`src/rtl/dyt_id_ex_stage_if.sv`:
```
// Fetch-side and execute-side handshake bundle for the decode/operand stage.
// The slave modport is the stage's view; master is the surrounding pipeline.
interface dyt_id_ex_stage_if #(
    parameter int WORD_W = 32
);
    logic              id_valid;
    logic              id_ready;
    logic [31:0]       id_instr;
    logic [WORD_W-1:0] id_pc;

    logic              ex_valid;
    logic              ex_ready;
    logic [3:0]        ex_alu_op;
    logic [WORD_W-1:0] ex_port_0;
    logic [WORD_W-1:0] ex_port_1;
    logic [4:0]        ex_rd;
    logic              ex_rd_we;
    logic [WORD_W-1:0] ex_pc;
    logic              ex_illegal;

    modport master (
        output id_valid, id_instr, id_pc, ex_ready,
        input  id_ready, ex_valid, ex_alu_op, ex_port_0, ex_port_1,
               ex_rd, ex_rd_we, ex_pc, ex_illegal
    );

    modport slave (
        input  id_valid, id_instr, id_pc, ex_ready,
        output id_ready, ex_valid, ex_alu_op, ex_port_0, ex_port_1,
               ex_rd, ex_rd_we, ex_pc, ex_illegal
    );
endinterface

```
`src/rtl/dyt_id_ex_stage.sv`:
```
// Decode/operand stage: owns the register file, resolves operands with forwarding
// and load-use stalls, and registers ALU op plus operands toward execute.
module dyt_id_ex_stage #(
    parameter int WORD_W = 32,
    parameter int NREGS  = 32
) (
    input  logic              clk,
    input  logic              rst,
    dyt_id_ex_stage_if.slave  bus,
    input  logic              flush,
    input  logic              wb_we,
    input  logic [4:0]        wb_rd,
    input  logic [WORD_W-1:0] wb_data,
    input  logic              fwd_we,
    input  logic [4:0]        fwd_rd,
    input  logic [WORD_W-1:0] fwd_data,
    input  logic              ld_pending,
    input  logic [4:0]        ld_rd
);
    localparam logic [6:0] OPC_OP    = 7'b0110011;
    localparam logic [6:0] OPC_OPIMM = 7'b0010011;
    localparam logic [6:0] OPC_LUI   = 7'b0110111;
    localparam logic [6:0] OPC_AUIPC = 7'b0010111;

    localparam logic [3:0] ALU_ADD  = 4'd0;
    localparam logic [3:0] ALU_SUB  = 4'd1;
    localparam logic [3:0] ALU_SLL  = 4'd2;
    localparam logic [3:0] ALU_SLT  = 4'd3;
    localparam logic [3:0] ALU_SLTU = 4'd4;
    localparam logic [3:0] ALU_XOR  = 4'd5;
    localparam logic [3:0] ALU_SRL  = 4'd6;
    localparam logic [3:0] ALU_SRA  = 4'd7;
    localparam logic [3:0] ALU_OR   = 4'd8;
    localparam logic [3:0] ALU_AND  = 4'd9;

    logic [WORD_W-1:0] rf_q [NREGS];
    logic [WORD_W-1:0] rf_d [NREGS];

    logic              ex_valid_q, ex_valid_d;
    logic [3:0]        ex_alu_op_q, ex_alu_op_d;
    logic [WORD_W-1:0] ex_port_0_q, ex_port_0_d;
    logic [WORD_W-1:0] ex_port_1_q, ex_port_1_d;
    logic [4:0]        ex_rd_q, ex_rd_d;
    logic              ex_rd_we_q, ex_rd_we_d;
    logic [WORD_W-1:0] ex_pc_q, ex_pc_d;
    logic              ex_illegal_q, ex_illegal_d;

    logic [6:0]        opcode;
    logic [4:0]        rd, rs1, rs2;
    logic [2:0]        funct3;
    logic              f7b5;
    logic [WORD_W-1:0] imm_i, imm_u;
    logic [WORD_W-1:0] rs1_val, rs2_val, opnd_b, shamt_ext;

    logic [3:0]        dec_op;
    logic [WORD_W-1:0] dec_p0, dec_p1;
    logic              dec_legal, uses_rs1, uses_rs2;
    logic              hazard, advance, id_ready, transfer;

    assign opcode = bus.id_instr[6:0];
    assign rd     = bus.id_instr[11:7];
    assign funct3 = bus.id_instr[14:12];
    assign rs1    = bus.id_instr[19:15];
    assign rs2    = bus.id_instr[24:20];
    assign f7b5   = bus.id_instr[30];
    assign imm_i  = {{(WORD_W-12){bus.id_instr[31]}}, bus.id_instr[31:20]};
    assign imm_u  = {bus.id_instr[31:12], {(WORD_W-20){1'b0}}};

    // Source priority: x0, then EX/MEM forward, then same-cycle writeback, then file.
    always_comb begin
        if (rs1 == 5'd0)                     rs1_val = '0;
        else if (fwd_we && (fwd_rd == rs1))  rs1_val = fwd_data;
        else if (wb_we && (wb_rd == rs1))    rs1_val = wb_data;
        else                                 rs1_val = rf_q[rs1];

        if (rs2 == 5'd0)                     rs2_val = '0;
        else if (fwd_we && (fwd_rd == rs2))  rs2_val = fwd_data;
        else if (wb_we && (wb_rd == rs2))    rs2_val = wb_data;
        else                                 rs2_val = rf_q[rs2];
    end

    assign opnd_b    = (opcode == OPC_OP) ? rs2_val : imm_i;
    assign shamt_ext = {{(WORD_W-5){1'b0}}, opnd_b[4:0]};

    always_comb begin
        dec_op    = ALU_ADD;
        dec_p0    = '0;
        dec_p1    = '0;
        dec_legal = 1'b1;
        uses_rs1  = 1'b0;
        uses_rs2  = 1'b0;
        case (opcode)
            OPC_OP, OPC_OPIMM: begin
                uses_rs1 = 1'b1;
                uses_rs2 = (opcode == OPC_OP);
                dec_p0   = rs1_val;
                dec_p1   = opnd_b;
                case (funct3)
                    3'b000: begin
                        if ((opcode == OPC_OP) && f7b5) begin
                            // The ALU only adds, so subtraction is fed the negated operand.
                            dec_op = ALU_SUB;
                            dec_p1 = ~opnd_b + WORD_W'(1);
                        end else begin
                            dec_op = ALU_ADD;
                        end
                    end
                    3'b001: begin
                        dec_op = ALU_SLL;
                        dec_p1 = shamt_ext;
                    end
                    3'b010: dec_op = ALU_SLT;
                    3'b011: dec_op = ALU_SLTU;
                    3'b100: dec_op = ALU_XOR;
                    3'b101: begin
                        dec_op = f7b5 ? ALU_SRA : ALU_SRL;
                        dec_p1 = shamt_ext;
                    end
                    3'b110: dec_op = ALU_OR;
                    default: dec_op = ALU_AND;
                endcase
            end
            OPC_LUI: dec_p1 = imm_u;
            OPC_AUIPC: begin
                dec_p0 = bus.id_pc;
                dec_p1 = imm_u;
            end
            default: dec_legal = 1'b0;
        endcase
    end

    assign hazard = ld_pending && (ld_rd != 5'd0) &&
                    ((uses_rs1 && (ld_rd == rs1)) || (uses_rs2 && (ld_rd == rs2)));
    assign advance = ~ex_valid_q | bus.ex_ready;

    always_comb begin
        if (rst)        id_ready = 1'b0;
        else if (flush) id_ready = 1'b1;
        else            id_ready = advance & ~hazard;
    end

    assign transfer = bus.id_valid & id_ready & ~flush;

    always_comb begin
        ex_valid_d   = ex_valid_q;
        ex_alu_op_d  = ex_alu_op_q;
        ex_port_0_d  = ex_port_0_q;
        ex_port_1_d  = ex_port_1_q;
        ex_rd_d      = ex_rd_q;
        ex_rd_we_d   = ex_rd_we_q;
        ex_pc_d      = ex_pc_q;
        ex_illegal_d = ex_illegal_q;
        if (flush) begin
            ex_valid_d = 1'b0;
        end else if (transfer) begin
            ex_valid_d   = 1'b1;
            ex_alu_op_d  = dec_op;
            ex_port_0_d  = dec_p0;
            ex_port_1_d  = dec_p1;
            ex_rd_d      = rd;
            ex_rd_we_d   = dec_legal && (rd != 5'd0);
            ex_pc_d      = bus.id_pc;
            ex_illegal_d = ~dec_legal;
        end else if (advance) begin
            ex_valid_d = 1'b0;
        end
    end

    always_comb begin
        rf_d = rf_q;
        if (wb_we && (wb_rd != 5'd0)) rf_d[wb_rd] = wb_data;
    end

    always_ff @(posedge clk) begin
        if (rst) begin
            ex_valid_q   <= 1'b0;
            ex_alu_op_q  <= '0;
            ex_port_0_q  <= '0;
            ex_port_1_q  <= '0;
            ex_rd_q      <= '0;
            ex_rd_we_q   <= 1'b0;
            ex_pc_q      <= '0;
            ex_illegal_q <= 1'b0;
            for (int i = 0; i < NREGS; i++) rf_q[i] <= '0;
        end else begin
            ex_valid_q   <= ex_valid_d;
            ex_alu_op_q  <= ex_alu_op_d;
            ex_port_0_q  <= ex_port_0_d;
            ex_port_1_q  <= ex_port_1_d;
            ex_rd_q      <= ex_rd_d;
            ex_rd_we_q   <= ex_rd_we_d;
            ex_pc_q      <= ex_pc_d;
            ex_illegal_q <= ex_illegal_d;
            rf_q         <= rf_d;
        end
    end

    assign bus.id_ready   = id_ready;
    assign bus.ex_valid   = ex_valid_q;
    assign bus.ex_alu_op  = ex_alu_op_q;
    assign bus.ex_port_0  = ex_port_0_q;
    assign bus.ex_port_1  = ex_port_1_q;
    assign bus.ex_rd      = ex_rd_q;
    assign bus.ex_rd_we   = ex_rd_we_q;
    assign bus.ex_pc      = ex_pc_q;
    assign bus.ex_illegal = ex_illegal_q;
endmodule

```
`src/flat_wrapper.sv`:
```
// flat-port wrapper written by rule: the top's interface ports become plain ports
module dyt_id_ex_stage_flat 
#(
    parameter int WORD_W = 32,
    parameter int NREGS  = 32
)
  (clk, rst, flush, wb_we, wb_rd, wb_data, fwd_we, fwd_rd, fwd_data, ld_pending, ld_rd, bus_id_valid, bus_id_instr, bus_id_pc, bus_ex_ready, bus_id_ready, bus_ex_valid, bus_ex_alu_op, bus_ex_port_0, bus_ex_port_1, bus_ex_rd, bus_ex_rd_we, bus_ex_pc, bus_ex_illegal);
  dyt_id_ex_stage_if #(.WORD_W(WORD_W)) bus_i ();
  input  logic clk;
  input  logic rst;
  input  logic flush;
  input  logic wb_we;
  input  logic [4:0] wb_rd;
  input  logic [WORD_W-1:0] wb_data;
  input  logic fwd_we;
  input  logic [4:0] fwd_rd;
  input  logic [WORD_W-1:0] fwd_data;
  input  logic ld_pending;
  input  logic [4:0] ld_rd;
  input wire logic [$bits(bus_i.id_valid)-1:0] bus_id_valid;
  input wire logic [$bits(bus_i.id_instr)-1:0] bus_id_instr;
  input wire logic [$bits(bus_i.id_pc)-1:0] bus_id_pc;
  input wire logic [$bits(bus_i.ex_ready)-1:0] bus_ex_ready;
  output wire logic [$bits(bus_i.id_ready)-1:0] bus_id_ready;
  output wire logic [$bits(bus_i.ex_valid)-1:0] bus_ex_valid;
  output wire logic [$bits(bus_i.ex_alu_op)-1:0] bus_ex_alu_op;
  output wire logic [$bits(bus_i.ex_port_0)-1:0] bus_ex_port_0;
  output wire logic [$bits(bus_i.ex_port_1)-1:0] bus_ex_port_1;
  output wire logic [$bits(bus_i.ex_rd)-1:0] bus_ex_rd;
  output wire logic [$bits(bus_i.ex_rd_we)-1:0] bus_ex_rd_we;
  output wire logic [$bits(bus_i.ex_pc)-1:0] bus_ex_pc;
  output wire logic [$bits(bus_i.ex_illegal)-1:0] bus_ex_illegal;
  assign bus_i.id_valid = bus_id_valid;
  assign bus_i.id_instr = bus_id_instr;
  assign bus_i.id_pc = bus_id_pc;
  assign bus_i.ex_ready = bus_ex_ready;
  assign bus_id_ready = bus_i.id_ready;
  assign bus_ex_valid = bus_i.ex_valid;
  assign bus_ex_alu_op = bus_i.ex_alu_op;
  assign bus_ex_port_0 = bus_i.ex_port_0;
  assign bus_ex_port_1 = bus_i.ex_port_1;
  assign bus_ex_rd = bus_i.ex_rd;
  assign bus_ex_rd_we = bus_i.ex_rd_we;
  assign bus_ex_pc = bus_i.ex_pc;
  assign bus_ex_illegal = bus_i.ex_illegal;
  dyt_id_ex_stage #(.WORD_W(WORD_W), .NREGS(NREGS)) u_core (.clk(clk), .rst(rst), .bus(bus_i), .flush(flush), .wb_we(wb_we), .wb_rd(wb_rd), .wb_data(wb_data), .fwd_we(fwd_we), .fwd_rd(fwd_rd), .fwd_data(fwd_data), .ld_pending(ld_pending), .ld_rd(ld_rd));
endmodule
```
`config.mk`:
```
export PLATFORM = ihp-sg13g2
export DESIGN_NAME = dyt_id_ex_stage_flat
export DESIGN_NICKNAME = d
export VERILOG_FILES = /design/src/rtl/dyt_id_ex_stage_if.sv /design/src/rtl/dyt_id_ex_stage.sv /design/src/flat_wrapper.sv
export SDC_FILE = /design/constraint.sdc
export NUM_CORES = 2
export LEC_CHECK = 0
export BUFFER_PORTS_ARGS = -buffer_cell sg13g2_buf_4
export CORE_MARGIN = 20
export CORE_UTILIZATION = 56
export CTS_CLUSTER_SIZE = 7
export DETAILED_ROUTE_END_ITERATION = 10
export GPL_ROUTABILITY_DRIVEN = 0
export GPL_TIMING_DRIVEN = 0
export PLACE_DENSITY = 0.86
export SKIP_CTS_REPAIR_TIMING = 1
export SLEW_MARGIN = 20
export SYNTH_ARGS = -nofsm -noshare
export SYNTH_HDL_FRONTEND = slang
export SYNTH_SLANG_ARGS = --single-unit
```
`constraint.sdc`:
```
create_clock -name clk -period 2.6 [get_ports clk]
set_input_delay 0.39 -clock clk [delete_from_list [all_inputs] [get_ports clk]]
set_output_delay 0.39 -clock clk [all_outputs]
set_load 0.05 [all_outputs]
```
After elaboration in Yosys (flattened, before gate mapping)
Cells that the tools add are included.
- bits in latches: 0
- memory bits (read-only): 0
- RAM bits: 0
- output and inout port bits: 109
- bits in registers: 1132
- memories kept: 0
- add/sub/neg operators: 1
- muxes and demuxes: 31
- equal/unequal tests: 16
- reduce and logical (&&, ||, !) cells: 26
- $lt $le $gt $ge: 4
- multipliers: 0
- shift-type cells: 0
- divide/modulo/power cells: 0
- bitwise operators: 12
- operators by type and width (cell ; count):
    $bwmux 1024 ; 1
    $mux 32 ; 13
    $bmux 32 s5 ; 2
    $pmux 32 s2 ; 3
    $demux 32 s5 ; 1
    $add 32x1->32 const B ; 1
    $not 32->32 ; 1
    $eq 5x5->1 ; 6
    $pmux 4 s7 ; 1
    $ge 6x6->1 const B ; 3
    $not 5->6 ; 3
    $reduce_bool 5->1 ; 3
    $eq 7x5->1 const B ; 2
    $eq 7x6->1 const B ; 2
    $logic_and 1x1->1 ; 12
    $logic_not 5->1 ; 2
    $eq 3x3->1 const B ; 3
    $mux 1 ; 9
    $reduce_or 2->1 ; 4
    $eq 3x2->1 const B ; 2
    $lt 6x1->1 const B ; 1
    $mux 4 ; 1
    $not 1->1 ; 4
    $reduce_or 4->1 ; 1
    other kinds (7) ; 9

Longest topological paths before layout
- word-level depth: 13
- depth in mapped cells: 19
- mapped depth without buffers: 11

Worst setup path after synthesis
No wires, ideal clock.
- path type: input -> register
- start point: in bus_id_instr[20]
- end point: reg u_core.ex_port_1_q[22] (netlist: u_core.bus.ex_port_1[22])
- arrival: 2.504 ns
- path slack: -0.030 ns
- stages on the path: 17
- path buffers: 8
- cells stage by stage: buf_16 > buf_8 > buf_4 > buf_4 > buf_8 > buf_4 > buf_4 > mux4_1 > a221oi_1 > o21ai_1 > a21oi_2 > and4_1 > buf_2 > nand4_1 > or2_1 > a221oi_1 > a21oi_1
- cells in the longest elaborated chain, start to end: 13
- elaborated cells between the ends (all ways): 29
- classes of those cells: add/sub (1); eq/ne (3); mux (12); bitwise (6); reduce/logical (7)
- ends and longest elaborated chain (item ; RTL line ; source):
    from (decl) ; flat_wrapper.sv:21 ; input wire logic [$bits(bus_i.id_instr)-1:0] bus_id_instr;
    $not 5->6 (not written as such) ; dyt_id_ex_stage.sv:79 ; else rs2_val = rf_q[rs2];
    $bmux 32 s5 ; dyt_id_ex_stage.sv:79 ;
    $mux 32 (not written as such) (2 in series) ; dyt_id_ex_stage.sv:79 ;
    $mux 32 ; dyt_id_ex_stage.sv:78 ; else if (wb_we && (wb_rd == rs2)) rs2_val = wb_data;
    $mux 32 ; dyt_id_ex_stage.sv:77 ; else if (fwd_we && (fwd_rd == rs2)) rs2_val = fwd_data;
    $mux 32 ; dyt_id_ex_stage.sv:76 ; if (rs2 == 5'd0) rs2_val = '0;
    $mux 32 ; dyt_id_ex_stage.sv:82 ; assign opnd_b = (opcode == OPC_OP) ? rs2_val : imm_i;
    $not 32->32 ; dyt_id_ex_stage.sv:103 ; dec_p1 = ~opnd_b + WORD_W'(1);
    $add 32x1->32 ; dyt_id_ex_stage.sv:103 ;
    $mux 32 ; dyt_id_ex_stage.sv:100 ; if ((opcode == OPC_OP) && f7b5) begin
    $pmux 32 s2 ; dyt_id_ex_stage.sv:98 ; case (funct3)
    $pmux 32 s2 ; dyt_id_ex_stage.sv:92 ; case (opcode)
    to (signal assigned) ; dyt_id_ex_stage.sv:189 ; ex_port_1_q <= ex_port_1_d;
    to (decl) ; dyt_id_ex_stage.sv:42 ; logic [WORD_W-1:0] ex_port_1_q, ex_port_1_d;
Several ways; a longest one is shown, not always the timed one. The select of a mux whose other input is x is not followed.
A chain may end at the register's enable or synchronous reset.

Final worst setup path
- start point: in bus_id_instr[20]
- end point: reg u_core.ex_port_1_q[25] (netlist: u_core.bus.ex_port_1[25])
Same word-level chain as after synthesis.

==> impl_metrics.toml <==
[grt]
antenna_found_initial = 3
grt_max_degree = 17
grt-ovfl-total = 0
grt_pass1_vias = 65807
grtUsageTotal = 0.249
grt_pass1_wl_mm = 675

[timing]
setup_violations = 109
drv_fanout = 1
finClkSkew_ps = 40.3
grt_setup_unrepaired = "true"
drv_slew = 0
setup_slack_ps = -848
hold_violations = 0
finalSetupTns_ps = -32450
hold_slack_ps = 84.1
period_share = 1.33
relSlewSlack = 0.657
timing.fmax_mhz = 290
period_minus_slack_ps = 3450
worst_pin_slew_ps = 860

[synthesis]
synth_cells = 7301
yosys-top-cells-count = "2218 x nand2_1, 1131 x a21oi_1, 1100 x dfrbpq_1"
ys.flop_type = "dfrbpq_1"
synth-seq-area-share = 0.447
yosysTopAreaCell = "dfrbpq_1"
ys_seq_elements = 1100
synthDominantCellAreaShare = 0.447
synth_area_leaders = "dfrbpq_1 45%, nand2_1 13%, mux4_1 13%"
synthesis.area_mm2 = 0.121
synth.most_common_cell = "nand2_1"
avgSynthCellArea_um2 = 16.5
ys_types = 40
synth-warning-count = 1

[route]
dr_wl_metal3_mm = 198
wl_per_cell_um = 58.6
drt_iter0_drc = 16295
routed_wl_mm = 566
drc = 38
num_vias = 83064
top_layer = "Metal5"
routed-wl-metal4_mm = 154
wl_metal2_mm = 178
vias_per_cell = 8.60
detail-route-antenna-nets = 0
dr.pass1.iters = 11

[status]
status = "finished with violations"
failed_checks = "DRC, fanout limit, setup timing"

[clock_tree]
clk_pin_slew_ps = 20
clock_latency_ps = 510
htreeDepth = 5
clock_path_buffers = 4
cts_tree = "done"
cts_sinks = 1100
cts_made_buffers = 207
clockRootBuffer = "buf_16"

[place]
place_ws_ps = -4530
postPlaceCellArea_mm2 = 0.136
dpl.hpwl_mm = 416
place_inst = 9271
io_buffers = 205

[power_and_ir_drop]
leakage_nw = 5080
powerDensity_mw_per_mm2 = 298
irDropWorstVdd_mv = 27.1
finalPower_mw = 45.9

[finish]
fin_util = 0.720
layout-drive-gt1-share = 0.102
final_cells = 9659
fin_area_mm2 = 0.154
fin_nets = 9807
synthToLayoutAreaGrowth_pct = 27.5

[setup_path]
cp_max_fo = 8
required_ps = 2950
worst-endpoint-arrival_ps = 3800
worstSetupStartpointType = "input pin"
end_kind = "register"
critical_path_class = "in2reg"

[die]
rows = 122
die_area_mm2 = 0.254
coreArea_mm2 = 0.214
dieWidth_um = 504
io_pins = 260
n_tap_cell = 0
floorplan.initialDensity = 0.564
die_h_um = 504

[job]
maxCapViolations = 0

[min_path]
hold_class = "in2reg"
==> worst paths after layout <==
check,start,to,slack [ps],cells after the start
setup / recovery,bus_id_instr[20],u_core.bus.ex_port_1[25]$_SDFFE_PP0P_,-850,21
hold reg to reg,u_core.bus.ex_port_0[14]$_SDFFE_PP0P_,u_core.bus.ex_port_0[14]$_SDFFE_PP0P_,300,2
hold / removal,bus_id_pc[24],u_core.bus.ex_pc[24]$_SDFFE_PP0P_,80,3
setup reg to reg,u_core.rf_q[832]$_SDFFE_PP0P_,u_core.bus.ex_port_1[31]$_SDFFE_PP0P_,-250,15
==> report_power, final <==
part / internal [mW] / switching, mW
Sequential: 23.1 / 0.0943
Combinational: 1.81 / 2.94
Clock: 11.7 / 6.18
Total: 36.7 / 9.21
==> state kept, by name, summed over array words and instances (netlist names) <==
name	count
u_core.bus.ex_alu_op	4
u_core.bus.ex_illegal	1
u_core.bus.ex_pc	32
u_core.bus.ex_port_0	32
u_core.bus.ex_port_1	32
u_core.bus.ex_rd	5
u_core.bus.ex_rd_we	1
u_core.bus.ex_valid	1
u_core.rf_q	992
==> critical path, stage by stage <==
cell and delay [ps]:
buf_16 60, buf_16 80, buf_16 70, buf_16 80, buf_16 70, and2_2 240, buf_2 280, buf_4 280
a21oi_2 120, a221oi_1 410, o21ai_1 370, a22oi_1 190, buf_2 140, buf_1 70, nand4_1 130, buf_2 140
buf_1 90, nor4_2 200, buf_1 140, o21ai_1 70, nand3_1 40
==> cells in the final DEF (no fill, tap or decap), types with 3 or more instances in the layout <==
master | Yosys | final
nand2b_1 | 103 | 102
or3_1 | 9 | 9
or4_1 | 15 | 15
and3_2 | 4 | 4
a21oi_1 | 1131 | 1114
and4_1 | 13 | 11
inv_2 | 2 | 3
dfrbpq_1 | 1100 | 1100
xnor2_1 | 14 | 14
nand2_2 | 0 | 30
mux4_1 | 415 | 415
and3_1 | 19 | 19
or2_1 | 32 | 32
buf_8 | 19 | 109
nand4_1 | 19 | 19
buf_4 | 64 | 306
and2_1 | 42 | 41
inv_1 | 61 | 61
nor4_2 | 7 | 17
buf_1 | 710 | 1254
nand3_1 | 91 | 91
nor2b_1 | 51 | 50
nand3b_1 | 7 | 7
nand2_1 | 2218 | 2188
o21ai_1 | 268 | 268
a221oi_1 | 81 | 81
xor2_1 | 24 | 24
a22oi_1 | 138 | 138
a21oi_2 | 2 | 19
tiehi | 1 | 1100
a21o_1 | 18 | 17
mux2_1 | 244 | 244
nor4_1 | 34 | 24
nor2_2 | 4 | 10
nor3_1 | 52 | 42
nor2_1 | 201 | 195
buf_16 | 2 | 326
buf_2 | 83 | 140
nor3_2 | 1 | 11
==> per-layer routing <==
metal	track usage	vias up
Metal1	-	30228
Metal2	0.486	36833
Metal3	0.365	12180
Metal4	0.155	3823
Metal5	0.0138	-
==> layout make-up <==
type                    instances  area (µm²)
fillers                      8081       60000
plain buffers                 874        9460
flip-flops and latches       1100       53900
clock buffers                 210        9530
diodes                          1        5.44
repair buffers               1051       13200
multi-input cells            5259       59500
tie cells                    1100        7980
inverters                      63         348
clock inverters                 1        5.44
==> cells by family after synthesis <==
group | Yosys count | share of synthesized area
AO/OA/AOI/OAI | 1639 | 0.130
AND/OR/NAND/NOR | 2923 | 0.187
buffers and inverters | 941 | 0.0640
XOR/XNOR | 38 | 0.00457
flip-flops | 1100 | 0.447
multiplexers | 659 | 0.168
other | 1 | 0.0000601
Note: power is estimated with default switching activity, not from simulation.
